--- src/rtl/umi_fifo_sync.sv ---
//----------------------------------------------------------------------------
// umi_fifo_sync
//
// Single-clock UMI FIFO with arbitrary (non-power-of-two) depth, a live
// occupancy count and a programmable almost-full threshold. The FIFO has
// first-word fall-through: the head entry is shown on umi_out_* while
// umi_out_valid is high. A combinational bypass path connects the input
// directly to the output without touching the stored contents.
//
// Optional feature (macro UMI_FIFO_SYNC_CHAOS_EN):
//   When defined, a 16-bit Fibonacci LFSR (taps 16,14,13,11, seed 16'hACE1)
//   stalls umi_in_ready pseudo-randomly while chaosmode is high. This lets
//   verification exercise producer backpressure. When undefined, no LFSR is
//   built and chaosmode is ignored.
//
// Parameters:
//   DEPTH       number of entries (>= 2)
//   ALMOSTFULL  occupancy at which fifo_almost_full asserts (1..DEPTH)
//   AW, CW, DW  UMI address, command and data widths
//   CNTW        width of fifo_count
//
// Ports:
//   clk               single clock for all logic
//   reset             synchronous active-high reset
//   bypass            1 = combinational pass-through, FIFO frozen
//   chaosmode         enables pseudo-random input pushback (macro builds)
//   fifo_full         count == DEPTH
//   fifo_almost_full  count >= ALMOSTFULL
//   fifo_empty        count == 0
//   fifo_count        current occupancy
//   umi_in_*          producer side (valid/cmd/dstaddr/srcaddr/data/ready)
//   umi_out_*         consumer side (valid/cmd/dstaddr/srcaddr/data/ready)
//----------------------------------------------------------------------------
module umi_fifo_sync #(
  parameter int DEPTH      = 4,
  parameter int ALMOSTFULL = DEPTH - 1,
  parameter int AW         = 64,
  parameter int CW         = 32,
  parameter int DW         = 256,
  parameter int CNTW       = $clog2(DEPTH + 1)
) (
  input  logic            clk,
  input  logic            reset,
  input  logic            bypass,
  input  logic            chaosmode,
  output logic            fifo_full,
  output logic            fifo_almost_full,
  output logic            fifo_empty,
  output logic [CNTW-1:0] fifo_count,
  input  logic            umi_in_valid,
  input  logic [CW-1:0]   umi_in_cmd,
  input  logic [AW-1:0]   umi_in_dstaddr,
  input  logic [AW-1:0]   umi_in_srcaddr,
  input  logic [DW-1:0]   umi_in_data,
  output logic            umi_in_ready,
  output logic            umi_out_valid,
  output logic [CW-1:0]   umi_out_cmd,
  output logic [AW-1:0]   umi_out_dstaddr,
  output logic [AW-1:0]   umi_out_srcaddr,
  output logic [DW-1:0]   umi_out_data,
  input  logic            umi_out_ready
);

  // Entry layout is {data, srcaddr, dstaddr, cmd} with cmd in the LSBs.
  localparam int EW = DW + AW + AW + CW;
  localparam int PW = (DEPTH > 1) ? $clog2(DEPTH) : 1;

  localparam logic [CNTW-1:0] FULL_COUNT   = CNTW'(DEPTH);
  localparam logic [CNTW-1:0] ALMOST_COUNT = CNTW'(ALMOSTFULL);
  localparam logic [CNTW-1:0] ONE_COUNT    = CNTW'(1);
  localparam logic [PW-1:0]   LAST_PTR     = PW'(DEPTH - 1);
  localparam logic [PW-1:0]   ONE_PTR      = PW'(1);

  logic [EW-1:0]   r_mem [DEPTH];
  logic [PW-1:0]   r_wrPtr;
  logic [PW-1:0]   r_rdPtr;
  logic [CNTW-1:0] r_count;

  logic            w_stall;
  logic            w_fifoInReady;
  logic            w_fifoOutValid;
  logic            w_write;
  logic            w_read;
  logic [EW-1:0]   w_inWord;
  logic [EW-1:0]   w_headWord;

  // Pseudo-random pushback source. The LFSR free-runs every cycle, including
  // in bypass; the stall it produces only gates the FIFO-side ready, so it
  // has no effect while bypass owns the ready path.
`ifdef UMI_FIFO_SYNC_CHAOS_EN
  logic [15:0] r_lfsr;
  logic        w_lfsrFeedback;

  assign w_lfsrFeedback = r_lfsr[15] ^ r_lfsr[13] ^ r_lfsr[12] ^ r_lfsr[10];

  always_ff @(posedge clk) begin
    if (reset) begin
      r_lfsr <= 16'hACE1;
    end else begin
      r_lfsr <= {r_lfsr[14:0], w_lfsrFeedback};
    end
  end

  assign w_stall = chaosmode & r_lfsr[0];
`else
  logic w_unusedChaos;

  assign w_unusedChaos = chaosmode;
  assign w_stall       = 1'b0;
`endif

  // Status flags are pure decodes of the registered count, so they only move
  // on clock edges.
  assign fifo_count       = r_count;
  assign fifo_full        = (r_count == FULL_COUNT);
  assign fifo_empty       = (r_count == '0);
  assign fifo_almost_full = (r_count >= ALMOST_COUNT);

  // FIFO-side handshake. Ready deliberately ignores any read in the same
  // cycle, so a full FIFO never accepts a beat even while draining. Holding
  // ready low during reset keeps the producer from believing a beat was
  // taken on the reset edge.
  assign w_fifoInReady  = ~fifo_full & ~w_stall & ~reset;
  assign w_fifoOutValid = ~fifo_empty;

  assign w_write = ~bypass & umi_in_valid & w_fifoInReady;
  assign w_read  = ~bypass & w_fifoOutValid & umi_out_ready;

  assign w_inWord   = {umi_in_data, umi_in_srcaddr, umi_in_dstaddr, umi_in_cmd};
  assign w_headWord = r_mem[r_rdPtr];

  // Output steering: in bypass every output is a wire from the opposite
  // side; otherwise the head entry falls through combinationally.
  always_comb begin
    umi_in_ready    = w_fifoInReady;
    umi_out_valid   = w_fifoOutValid;
    umi_out_cmd     = w_headWord[CW-1:0];
    umi_out_dstaddr = w_headWord[CW +: AW];
    umi_out_srcaddr = w_headWord[CW+AW +: AW];
    umi_out_data    = w_headWord[CW+AW+AW +: DW];
    if (bypass) begin
      umi_in_ready    = umi_out_ready;
      umi_out_valid   = umi_in_valid;
      umi_out_cmd     = umi_in_cmd;
      umi_out_dstaddr = umi_in_dstaddr;
      umi_out_srcaddr = umi_in_srcaddr;
      umi_out_data    = umi_in_data;
    end
  end

  // Storage array. Contents are never reset; the count alone decides which
  // entries are meaningful.
  always_ff @(posedge clk) begin
    if (w_write) begin
      r_mem[r_wrPtr] <= w_inWord;
    end
  end

  // Write pointer. The wrap is an explicit compare against DEPTH-1 so that
  // non-power-of-two depths cycle through exactly DEPTH slots.
  always_ff @(posedge clk) begin
    if (reset) begin
      r_wrPtr <= '0;
    end else if (w_write) begin
      if (r_wrPtr == LAST_PTR) begin
        r_wrPtr <= '0;
      end else begin
        r_wrPtr <= r_wrPtr + ONE_PTR;
      end
    end
  end

  // Read pointer, wrapping the same way as the write pointer.
  always_ff @(posedge clk) begin
    if (reset) begin
      r_rdPtr <= '0;
    end else if (w_read) begin
      if (r_rdPtr == LAST_PTR) begin
        r_rdPtr <= '0;
      end else begin
        r_rdPtr <= r_rdPtr + ONE_PTR;
      end
    end
  end

  // Occupancy count. A simultaneous read and write cancel out. Write is
  // impossible when full and read impossible when empty, so the count stays
  // within 0..DEPTH without extra saturation logic.
  always_ff @(posedge clk) begin
    if (reset) begin
      r_count <= '0;
    end else begin
      case ({w_write, w_read})
        2'b10:   r_count <= r_count + ONE_COUNT;
        2'b01:   r_count <= r_count - ONE_COUNT;
        default: r_count <= r_count;
      endcase
    end
  end

  // Sanity properties on the occupancy bookkeeping.
  assertCountBound: assert property (@(posedge clk) disable iff (reset)
    r_count <= FULL_COUNT);

  assertNoWriteWhenFull: assert property (@(posedge clk) disable iff (reset)
    fifo_full |-> !w_write);

  assertNoReadWhenEmpty: assert property (@(posedge clk) disable iff (reset)
    fifo_empty |-> !w_read);

endmodule

--- config.mk ---
export PLATFORM = asap7
export DESIGN_NAME = umi_fifo_sync
export DESIGN_NICKNAME = d
export VERILOG_FILES = /design/src/rtl/umi_fifo_sync.sv
export SDC_FILE = /design/constraint.sdc
export NUM_CORES = 1
export LEC_CHECK = 0
export BUFFER_PORTS_ARGS = -buffer_cell BUFx2_ASAP7_75t_R
export CAP_MARGIN = 40
export CORE_MARGIN = 1
export CORE_UTILIZATION = 64
export CORNER = TC
export DETAILED_ROUTE_END_ITERATION = 8
export PLACE_DENSITY_LB_ADDON = 0.3
export SLEW_MARGIN = 5
export SYNTH_ARGS = -nofsm -noshare
export SYNTH_HDL_FRONTEND = slang
export SYNTH_SLANG_ARGS = --single-unit
--- constraint.sdc ---
# times in ps, capacitances in fF
create_clock -name clk -period 620 [get_ports clk]
set_input_delay 62 -clock clk [delete_from_list [all_inputs] [get_ports clk]]
set_output_delay 62 -clock clk [all_outputs]
set_load 5 [all_outputs]
==> results of run 1 <==
## sequential cells by signal (all words and copies together), names as in the netlist, named ones only
name,count
r_rdPtr,2
r_wrPtr,2
fifo_count,3
r_mem,1664
## stage by stage
step / hold WS, ps / total power, mW
global route: 1.28 / 9.23
global placement: 64.8 / 6.39
floorplan: 63.6 / 6.05
CTS: 0.0607 / 8.99
finish: 13.1 / 9.05
detailed placement: 64.8 / 6.42
## repair_timing
item,CTS,global route
setup endpoints to repair,0,35
hold buffers,1613,0
setup buffers,0,6
endpoints found under the hold margin,1673,0
## layout make-up
cell class	instances	area share, %
tap	391	0.853
sequential	1673	36.5
clock buffer	146	2.79
timing repair buffer	2623	15.3
inverter	841	2.76
clock inverter	16	0.224
multi-input combinational	5864	41.6
## worst register-to-register path, stage by stage, from the launching register on
cell,delay [ps]
DFFHQNx1,80
NAND2x2,30
OA211x2,77
AND3x2,80
BUFx6f,50
BUFx10,50
NOR2x1,99
AO21x1,28
BUFx2,21
## layout by cell type, fill, tap and decap left out, types with 83 or more instances in the layout
cell and n:
OA211x2 834, NAND2x1 834, BUFx16f 83, OR3x1 418
OA21x2 419, INVx1 837, BUFx2 2471, AND4x1 832
AO21x1 1668, NOR2x1 836, DFFHQNx1 1670
## logic make-up after synthesis
| logic type | count (synthesis) | synth area share (%) |
|---|---|---|
| AND/OR/NAND/NOR | 2937 | 23.3 |
| AO/OA/AOI/OAI | 2923 | 24.8 |
| buffers and inverters | 1769 | 9.50 |
| flip-flops | 1673 | 42.3 |
| XOR/XNOR | 4 | 0.0556 |
## where the power goes
part,switching [mW],total (mW),internal [mW]
clock,1.15,2.42,1.27
combinational,1.10,2.38,1.28
sequential,0.277,4.25,3.97
## worst paths after layout
check	startpoint	cells past startpoint	to	slack (ps)
max	flop	5	umi_out_data[17]	6
min	umi_in_data[150]	4	r_mem[2][310]	13
max reg2reg	fifo_count[1]	8	r_mem[0][185]	95
min reg2reg	r_mem[3][374]	2	r_mem[3][374]	65
## routing by layer
layer | vias to the layer above | global-route usage [%]
M2 | 51100 | 40.1
M1 | 35600 | -
M3 | 9646 | 36.7
M5 | 31 | 4.92
M6 | 9 | 0.0687
M7 | - | 0.0449
M4 | 1175 | 5.13
==> metrics, run 1 <==
Top Metal Used M7; failing checks slew limit; Routed Antenna Nets 0; Finished Layout Cells 11600; pre-CTS setup slack 139 ps; synthesized area per cell 0.124 µm²; DR WL/cell 2.66 µm; Layout area overhead 15.9%; first-pass GRT wire length 46.4 mm; WL M4 5.25 mm; Initial Utilization 64.6%; M3 wire length 14.9 mm; global route total overflow 0; worst path required time 558 ps; Clock transition at path regs 18 ps; area occupied by multi-input gates 556 µm²; Longest Clk Path Bufs 3; crit-path leading delay family compound AO/OA/AOI/OAI gates; status finished with violations; register area share after synthesis 42.3%; CTS Buf Count 87; PD cells 6770 nW/µm²; CTS tree done; Total Neg Setup Slack 0 ps; num rows 156; Top Ports 846; H-tree depth 3; root buffer cell BUFx8; top-count cell post-synth DFFHQNx1; final RePlAce weighted congestion 0.573; Post-CTS Resized 0; vias post-DR 97600; clock latency on the worst-skew pair 118 ps; pin count of the biggest net entering global routing 183; relative slew slack -67.6%; Cells after Synth 9306; die width 44.5 µm; CP max stage cell OA211x2; post-route setup slack 6.47 ps; Netlist cell types 24; f_max 1630 MHz; final hold viol count 0; DR DRC count 0; post-synth top area cell DFFHQNx1; layout net count 11500; Total Wirelength 30.7 mm; DP Cell Count 9768; CP Buf/Inv Count 2; Hold Path Class primary input to flop; flip-flop and latch area 488 µm²; worst vdd ir 5.07 mV; setup violators final 0; Crit. End Element output port; Main synth FF type DFFHQNx1; syn nets 9728; Max Cap Viol 0; Tmin final 614 ps; CP peak stage delay 112 ps; TritonCTS sink count 1673; cell leakage power 1240 nW; # fillers 7717; Die ar. 1980 µm²; Ant. Diodes 0; Post-Syn Area 1150 µm²; Critical Path Fanout Max 139; Synth Register Bits 1673; unrepaired setup endpoints after global routing no; top cell type's share of synthesized area 42.3%; Slew @ Worst Pin 536 ps; layout cell share with drive strength beyond 1 36.3%; async set-reset flop share out of synthesis 0%; Setup CP Type flop to output port; Post-DP Area 1180 µm²; vias per cell 8.44; most frequent cells after synthesis 1673 x DFFHQNx1, 1668 x AO21x1, 841 x INVx1; hpwl dp 16.5 mm; Clock Skews 13.8 ps; number of global-route vias before repair 88200; startpoint types flop; final core occ 74.9%; DRT iter0 DRCs 2780; Port Buffers 844; core footprint 1790 µm²; Synth warnings 1; fin area 1340 µm²; top cells by area, synth DFFHQNx1 42%, AO21x1 13%, OA211x2 8.4%; Tot GR Track Use 17.8%; sum of routed wire segments on M2 9.13 mm; Pre-Repair DR Iteration Count 5; CP Cell Sequence BUFx6f, OA211x2, OR3x1, OA21x2, BUFx2; crit path DAT 552 ps; Die Y 44.5 µm; max-slew violation count 263; Tcrit/Tclk final 99.0%
(Power assumes the default switching activity.)
==> run 2, diff against run 1 <==
--- a/config.mk
+++ b/config.mk
@@ -8,7 +8,7 @@
 export BUFFER_PORTS_ARGS = -buffer_cell BUFx2_ASAP7_75t_R
 export CAP_MARGIN = 40
 export CORE_MARGIN = 1
-export CORE_UTILIZATION = 64
+export CORE_UTILIZATION = 54
 export CORNER = TC
 export DETAILED_ROUTE_END_ITERATION = 8
 export PLACE_DENSITY_LB_ADDON = 0.3
==> constraint.sdc (replaced) <==
# times in ps, capacitances in fF
create_clock -name clk -period 525 [get_ports clk]
set_input_delay 52.5 -clock clk [delete_from_list [all_inputs] [get_ports clk]]
set_output_delay 52.5 -clock clk [all_outputs]
set_load 5 [all_outputs]
==> run 2 against run 1 <==
Against the previous run: final area up 0.77%; via count down 2.0%; highest routed layer is now M6; clock power up 39%; routed wire length rose by 1.1%; the flow finishes with violations (slew limit, setup timing); core utilization decreased by 11 points; sequential cell count unchanged; critical path type unchanged; non-clock buffer count decreased by 29; critical path depth is 3 higher; final cell count about the same; power increased by 23%; sequential share of layout area shrank 0.28 points.
==> metrics, run 2 (same netlist as run 1, synthesis figures left out) <==
layout net count 11500; Hold Crit Depth 4; worst vdd ir 3.94 mV; cell leakage power 1260 nW; setup violators final 22; first-pass GRT wire length 46.8 mm; DP Cell Count 9843; failing checks slew limit, setup timing; clock latency on the worst-skew pair 102 ps; final hold viol count 0; Critical Path Fanout Max 60; Worst Reg2Reg Path Length in Cells 8; global route total overflow 0; most frequent cells in the layout 2395 x BUFx2, 1670 x DFFHQNx1, 1668 x AO21x1, 837 x INVx1, 836 x NOR2x1; post-route setup slack -9.01 ps; Setup CP Type flop to output port; WL M4 4.84 mm; final core occ 63.6%; layout cell share with drive strength beyond 1 36.2%; Port Buffers 844; TritonCTS sink count 1673; CTS tree done; Total Neg Setup Slack -77.3 ps; Pre-Repair DR Iteration Count 5; Slew @ Worst Pin 372 ps; Post-DP Area 1180 µm²; Clock transition at path regs 18 ps; Tcrit/Tclk final 102%; Tot GR Track Use 15.3%; relative slew slack -16.2%; most common cell after layout, fill and taps aside BUFx2; pin count of the biggest net entering global routing 204; fin area 1350 µm²; unrepaired setup endpoints after global routing yes; crit path DAT 482 ps; Die Y 48.2 µm; core footprint 2120 µm²; Crit. End Element output port; crit-path leading delay family buffers and inverters; max-slew violation count 130; P_sw 2.98 mW; Routed Antenna Nets 0; area occupied by multi-input gates 556 µm²; CTS Buf Count 89; Hold Path Class primary input to flop; H-tree depth 3; sw frac 26.7%; Comb pwr share 24.9%; startpoint types flop; flip-flop and latch area 488 µm²; DR WL/cell 2.68 µm; f_max 1870 MHz; DR DRC count 0; Finished Layout Cells 11600; pre-CTS setup slack 84.9 ps; worst path required time 473 ps; Clock Skews 10.6 ps; Longest Clk Path Bufs 3; CP Buf/Inv Count 5; CP Cell Sequence BUFx6f, BUFx3, BUFx6f, BUFx10, OA211x2, OR3x1, OA21x2, BUFx2; die width 48.2 µm; Layout area overhead 16.8%; Levels on crit path 8; M3 wire length 14.9 mm; vias per cell 8.27; CP max stage cell DFFHQNx3; max reg flops 1664; Top Ports 846; sum of routed wire segments on M2 10.2 mm; CP dominant cell by count BUFx6f; final RePlAce weighted congestion 0.571; Initial Utilization 54.4%; status finished with violations; PD cells 8280 nW/µm²; Power, Total 11.2 mW; DRT iter0 DRCs 2626; hpwl dp 17.4 mm; Clk pwr share 30.1%; CP peak stage delay 77 ps; num rows 170; vias post-DR 95600; WHS 16.1 ps; Tmin final 534 ps; sequential share of power 45.0%; P_int 8.18 mW; r2r setup slk 64 ps; # fillers 9975; Max Cap Viol 0; Biggest register r_mem; Total Wirelength 31.0 mm; number of global-route vias before repair 87200; Die ar. 2330 µm²; Ant. Diodes 0; root buffer cell BUFx16f
-- run 2: cell types whose count changed in the layout (fill, tap and decap cells not counted), moves of 9 or more --
cell,before,now
BUFx2,2471,2395
BUFx3,68,91
BUFx6f,67,85
BUFx10,33,43
BUFx8,10,1
INVx3,7,17
BUFx16f,83,9
BUFx24,18,95
-- run 2: power by group through the flow --
stage	logic [mW]	registers [mW]	clock network (mW)
after floorplan	2.02	5.12	0
after detailed placement	2.45	5.15	0
after CTS	2.75	5.02	3.36
final	2.78	5.02	3.36
after global routing	2.89	5.03	3.47
after global placement	2.43	5.14	0
-- run 2: area by class of cell --
class / count / area share, %
clock buffers: 139 / 3.45
clock inverters: 25 / 0.241
repair buffers: 2594 / 15.1
well taps: 426 / 0.922
multi-input cells: 5864 / 41.3
inverters: 841 / 2.76
flip-flops and latches: 1673 / 36.2
-- run 2: timing repair --
| item | CTS | global route |
|---|---|---|
| resized for setup | 3 | 6 |
| endpoints found under the setup margin | 390 | 52 |
| pin swaps | 0 | 58 |
| cloned | 0 | 0 |
| hold endpoints to repair | 1673 | 0 |
| setup buffers | 10 | 2 |
| hold buffers | 1539 | 0 |
-- run 2: worst reg2reg max path, stage delays in order (launching register included) --
cell,delay (ps)
DFFHQNx1,79
NAND2x2,31
OA211x2,51
AND3x2,65
BUFx6f,51
BUFx10,55
NOR2x1,76
AO21x1,27
BUFx2,20
-- run 2: worst paths after layout --
path | from | endpoint
max | flop | umi_out_srcaddr[31]
min | umi_in_data[153] | r_mem[0][313]
max reg2reg | fifo_count[1] | r_mem[0][375]
min reg2reg | r_mem[1][32] | r_mem[1][32]
-- run 2: routing by layer --
| layer | share of wire [%] | GRT usage [%] |
|---|---|---|
| M5 | 3.4 | 3.34 |
| M3 | 48 | 31.2 |
| M4 | 16 | 4.46 |
| M6 | 0.039 | 0 |
| M7 | 0 | 0 |
| M2 | 33 | 35.7 |
==> run 3, diff against run 2 <==
--- a/config.mk
+++ b/config.mk
@@ -5,14 +5,15 @@
 export SDC_FILE = /design/constraint.sdc
 export NUM_CORES = 1
 export LEC_CHECK = 0
+export ABC_AREA = 1
 export BUFFER_PORTS_ARGS = -buffer_cell BUFx2_ASAP7_75t_R
 export CAP_MARGIN = 40
 export CORE_MARGIN = 1
-export CORE_UTILIZATION = 54
+export CORE_UTILIZATION = 55
 export CORNER = TC
 export DETAILED_ROUTE_END_ITERATION = 8
 export PLACE_DENSITY_LB_ADDON = 0.3
-export SLEW_MARGIN = 5
+export SLEW_MARGIN = 20
 export SYNTH_ARGS = -nofsm -noshare
 export SYNTH_HDL_FRONTEND = slang
 export SYNTH_SLANG_ARGS = --single-unit
==> run 3 against run 2 <==
Against the previous run: the flow finishes with violations (setup timing); via count shrank 3.8%; sequential power shrank 2%; combinational power grew 24%; non-clock buffer count shrank 501; register-to-register slack lost 25 ps; power grew 5.1%; worst setup slack gained 0.22 ps; highest routed layer unchanged.
==> metrics, run 3 <==
status finished with violations; failing checks setup timing; first-pass GRT wire length 43.8 mm; CP Buf/Inv Count 4; Die Y 49.5 µm; top-count cell post-synth INVx1; beginning of the worst hold path umi_in_data[95]; PD cells 8350 nW/µm²; P_sw 3.41 mW; Clock transition at path regs 25 ps; final hold viol count 0; Hold Path End r_mem[1][255]; num rows 175; Hold Crit Depth 5; die width 49.5 µm; vias per cell 7.46; Synth Register Bits 1673; Total Neg Setup Slack -57.5 ps; # fillers 11000; DR WL/cell 2.32 µm; CP dominant cell by count OA21x2; Setup CP Type flop to output port; pin count of the biggest net entering global routing 214; cell leakage power 1340 nW; most frequent cells in the layout 2090 x INVx1, 2081 x OA21x2, 1893 x BUFx2, 1671 x DFFHQNx1, 1670 x OAI21x1; H-tree depth 3; Hold Path Class primary input to flop; worst vdd ir 4.90 mV; DR DRC count 0; largest family of logic cells by synthesized area compound AO/OA/AOI/OAI gates; hpwl dp 18.1 mm; max reg flops 1664; f_max 1870 MHz; async set-reset flop share out of synthesis 0%; area occupied by multi-input gates 596 µm²; number of global-route vias before repair 84600; crit path DAT 481 ps; Compound-Gate Fraction of Synth Area 35.8%; startpoint types flop; Tot GR Track Use 13.6%; Clk pwr share 28.6%; layout cell share with drive strength beyond 1 36.9%; Max Cap Viol 0; vias post-DR 92000; top cells by area, synth DFFHQNx1 39%, OA21x2 17%, OAI21x1 16%; flip-flop and latch area 488 µm²; final core occ 62.7%; post-synth top area cell DFFHQNx1; unrepaired setup endpoints after global routing yes; P_int 8.31 mW; crit-path leading delay family compound AO/OA/AOI/OAI gates; Netlist cell types 22; layout net count 12200; Synth warnings 1; r2r setup slk 39 ps; core footprint 2240 µm²; root buffer cell BUFx16f; Tcrit/Tclk final 102%; Slew @ Worst Pin 276 ps; top cell type's share of synthesized area 39.3%; clock latency on the worst-skew pair 104 ps; final RePlAce weighted congestion 0.575; worst path required time 473 ps; CTS tree done; r2r startpoint fifo_count[0]; Cells after Synth 10400; Critical Path Fanout Max 94; setup violators final 19; post-synthesis simple-gate area fraction 12.2%; most common cell after layout, fill and taps aside INVx1; TritonCTS sink count 1673; CP max stage cell DFFHQNx3; Clock Skews 14.2 ps; Port Buffers 844; xor-xnor portion of the synthesized cell area 0.0129%; Routed Antenna Nets 0; sequential share of power 42.1%; CP peak stage delay 77 ps; Die ar. 2450 µm²; DRT iter0 DRCs 1263; Pre-Repair DR Iteration Count 5; global route total overflow 0; relative slew slack 13.9%; post-route setup slack -8.79 ps; Ant. Diodes 0; Layout area overhead 13.3%; Main synth FF type DFFHQNx1; Initial Utilization 55.3%; Worst Reg2Reg Path Length in Cells 8; adder-cell share of the synthesized area 0%; Tmin final 534 ps; Biggest register r_mem; Post-Syn Area 1240 µm²; Top Ports 846; max-slew violation count 0; Crit. End Element output port; CP Cell Sequence BUFx6f, BUFx3, BUFx12f, OA21x2, OA21x2, OA21x2, AO21x1, BUFx2; Comb pwr share 29.4%; Total Wirelength 28.6 mm; r2r endpoint r_mem[1][24]; sw frac 29.1%; syn nets 10800; CTS Buf Count 90; most frequent cells after synthesis 2093 x INVx1, 2081 x OA21x2, 1673 x DFFHQNx1; register area share after synthesis 39.3%; WHS 17.2 ps; Longest Clk Path Bufs 3; synthesized area per cell 0.119 µm²
run 3: cell count changes after synthesis, moves of 796 or more:
| cell | before | now |
|---|---|---|
| INVx1 | 841 | 2093 |
| OAI21x1 | 1 | 1670 |
| OA21x2 | 419 | 2081 |
| AND4x1 | 832 | 0 |
| AO21x1 | 1668 | 420 |
| OA211x2 | 834 | 0 |
| NAND2x1 | 834 | 1630 |
| NOR2x1 | 836 | 10 |
run 3: tightest hold or removal path, stage by stage:
cell     delay [ps]
BUFx2            15
BUFx2            18
BUFx2            17
INVx1            21
OAI21x1          12
run 3: routing by layer:
| layer | share of wire (%) | wire length, µm | GRT usage [%] |
|---|---|---|---|
| M7 | 0 | 0 | 0 |
| M6 | 0.010 | 3 | 0 |
| M5 | 3.0 | 860 | 2.62 |
| M4 | 12 | 3560 | 3.14 |
| M3 | 49 | 14000 | 28.4 |
| M2 | 35 | 10100 | 32.0 |
run 3: final cells by class:
class,instances,area share (%)
multi-input cells,5870,42.4
repair buffers,2093,11.9
flip-flops and latches,1673,34.7
inverters,2094,6.55
well taps,438,0.909
clock inverters,28,0.279
clock buffers,133,3.26
run 3: kinds of logic after synthesis:
| logic type | count (synthesis) |
|---|---|
| AOI/OAI and AO/OA | 4174 |
| buffers and inverters | 2837 |
| and+or+nand+nor | 1695 |
| DFF | 1673 |
| xor gates and xnor gates | 1 |
run 3: power by group through the flow:
| stage | sequential [mW] | clock, mW | combinational [mW] |
|---|---|---|---|
| after floorplan | 5.05 | 0 | 2.82 |
| after global routing | 4.95 | 3.47 | 3.60 |
| after detailed placement | 5.07 | 0 | 3.27 |
| after CTS | 4.94 | 3.36 | 3.43 |
| after global placement | 5.06 | 0 | 3.22 |
| final | 4.93 | 3.35 | 3.44 |
run 3: what timing repair did:
item / CTS / global route
pin swaps: 2 / 46
gates cloned: 0 / 2
endpoints found under the hold margin: 1671 / 0
gates resized for setup: 30 / 21
setup buffers: 5 / 1
endpoints found under the setup margin: 415 / 271
hold buffers: 1039 / 0
run 3: through the flow:
step / instances / power (mW) / instance area [µm²] / setup WS, ps
after CTS: 12300 / 11.7 / 1400 / -8.46
after global routing: 12300 / 12.0 / 1400 / -6.08
after global placement: 11100 / 8.29 / 1270 / 73.0
after floorplan: 10400 / 7.87 / 1240 / 191
final: 12300 / 11.7 / 1400 / -8.79
after detailed placement: 11100 / 8.34 / 1280 / 71.1
run 3: how the worst max path moves through the flow:
stage | depth (start not counted) | slack [ps] | to
6_report | 8 | -9 | umi_out_data[26]
2_1_floorplan | 9 | 191 | umi_out_cmd[0]
3_5_place_dp | 7 | 71 | umi_out_dstaddr[12]
4_1_cts | 6 | -8 | umi_out_data[108]
3_3_place_gp | 7 | 73 | umi_out_dstaddr[12]
5_1_grt | 8 | -6 | umi_out_data[32]
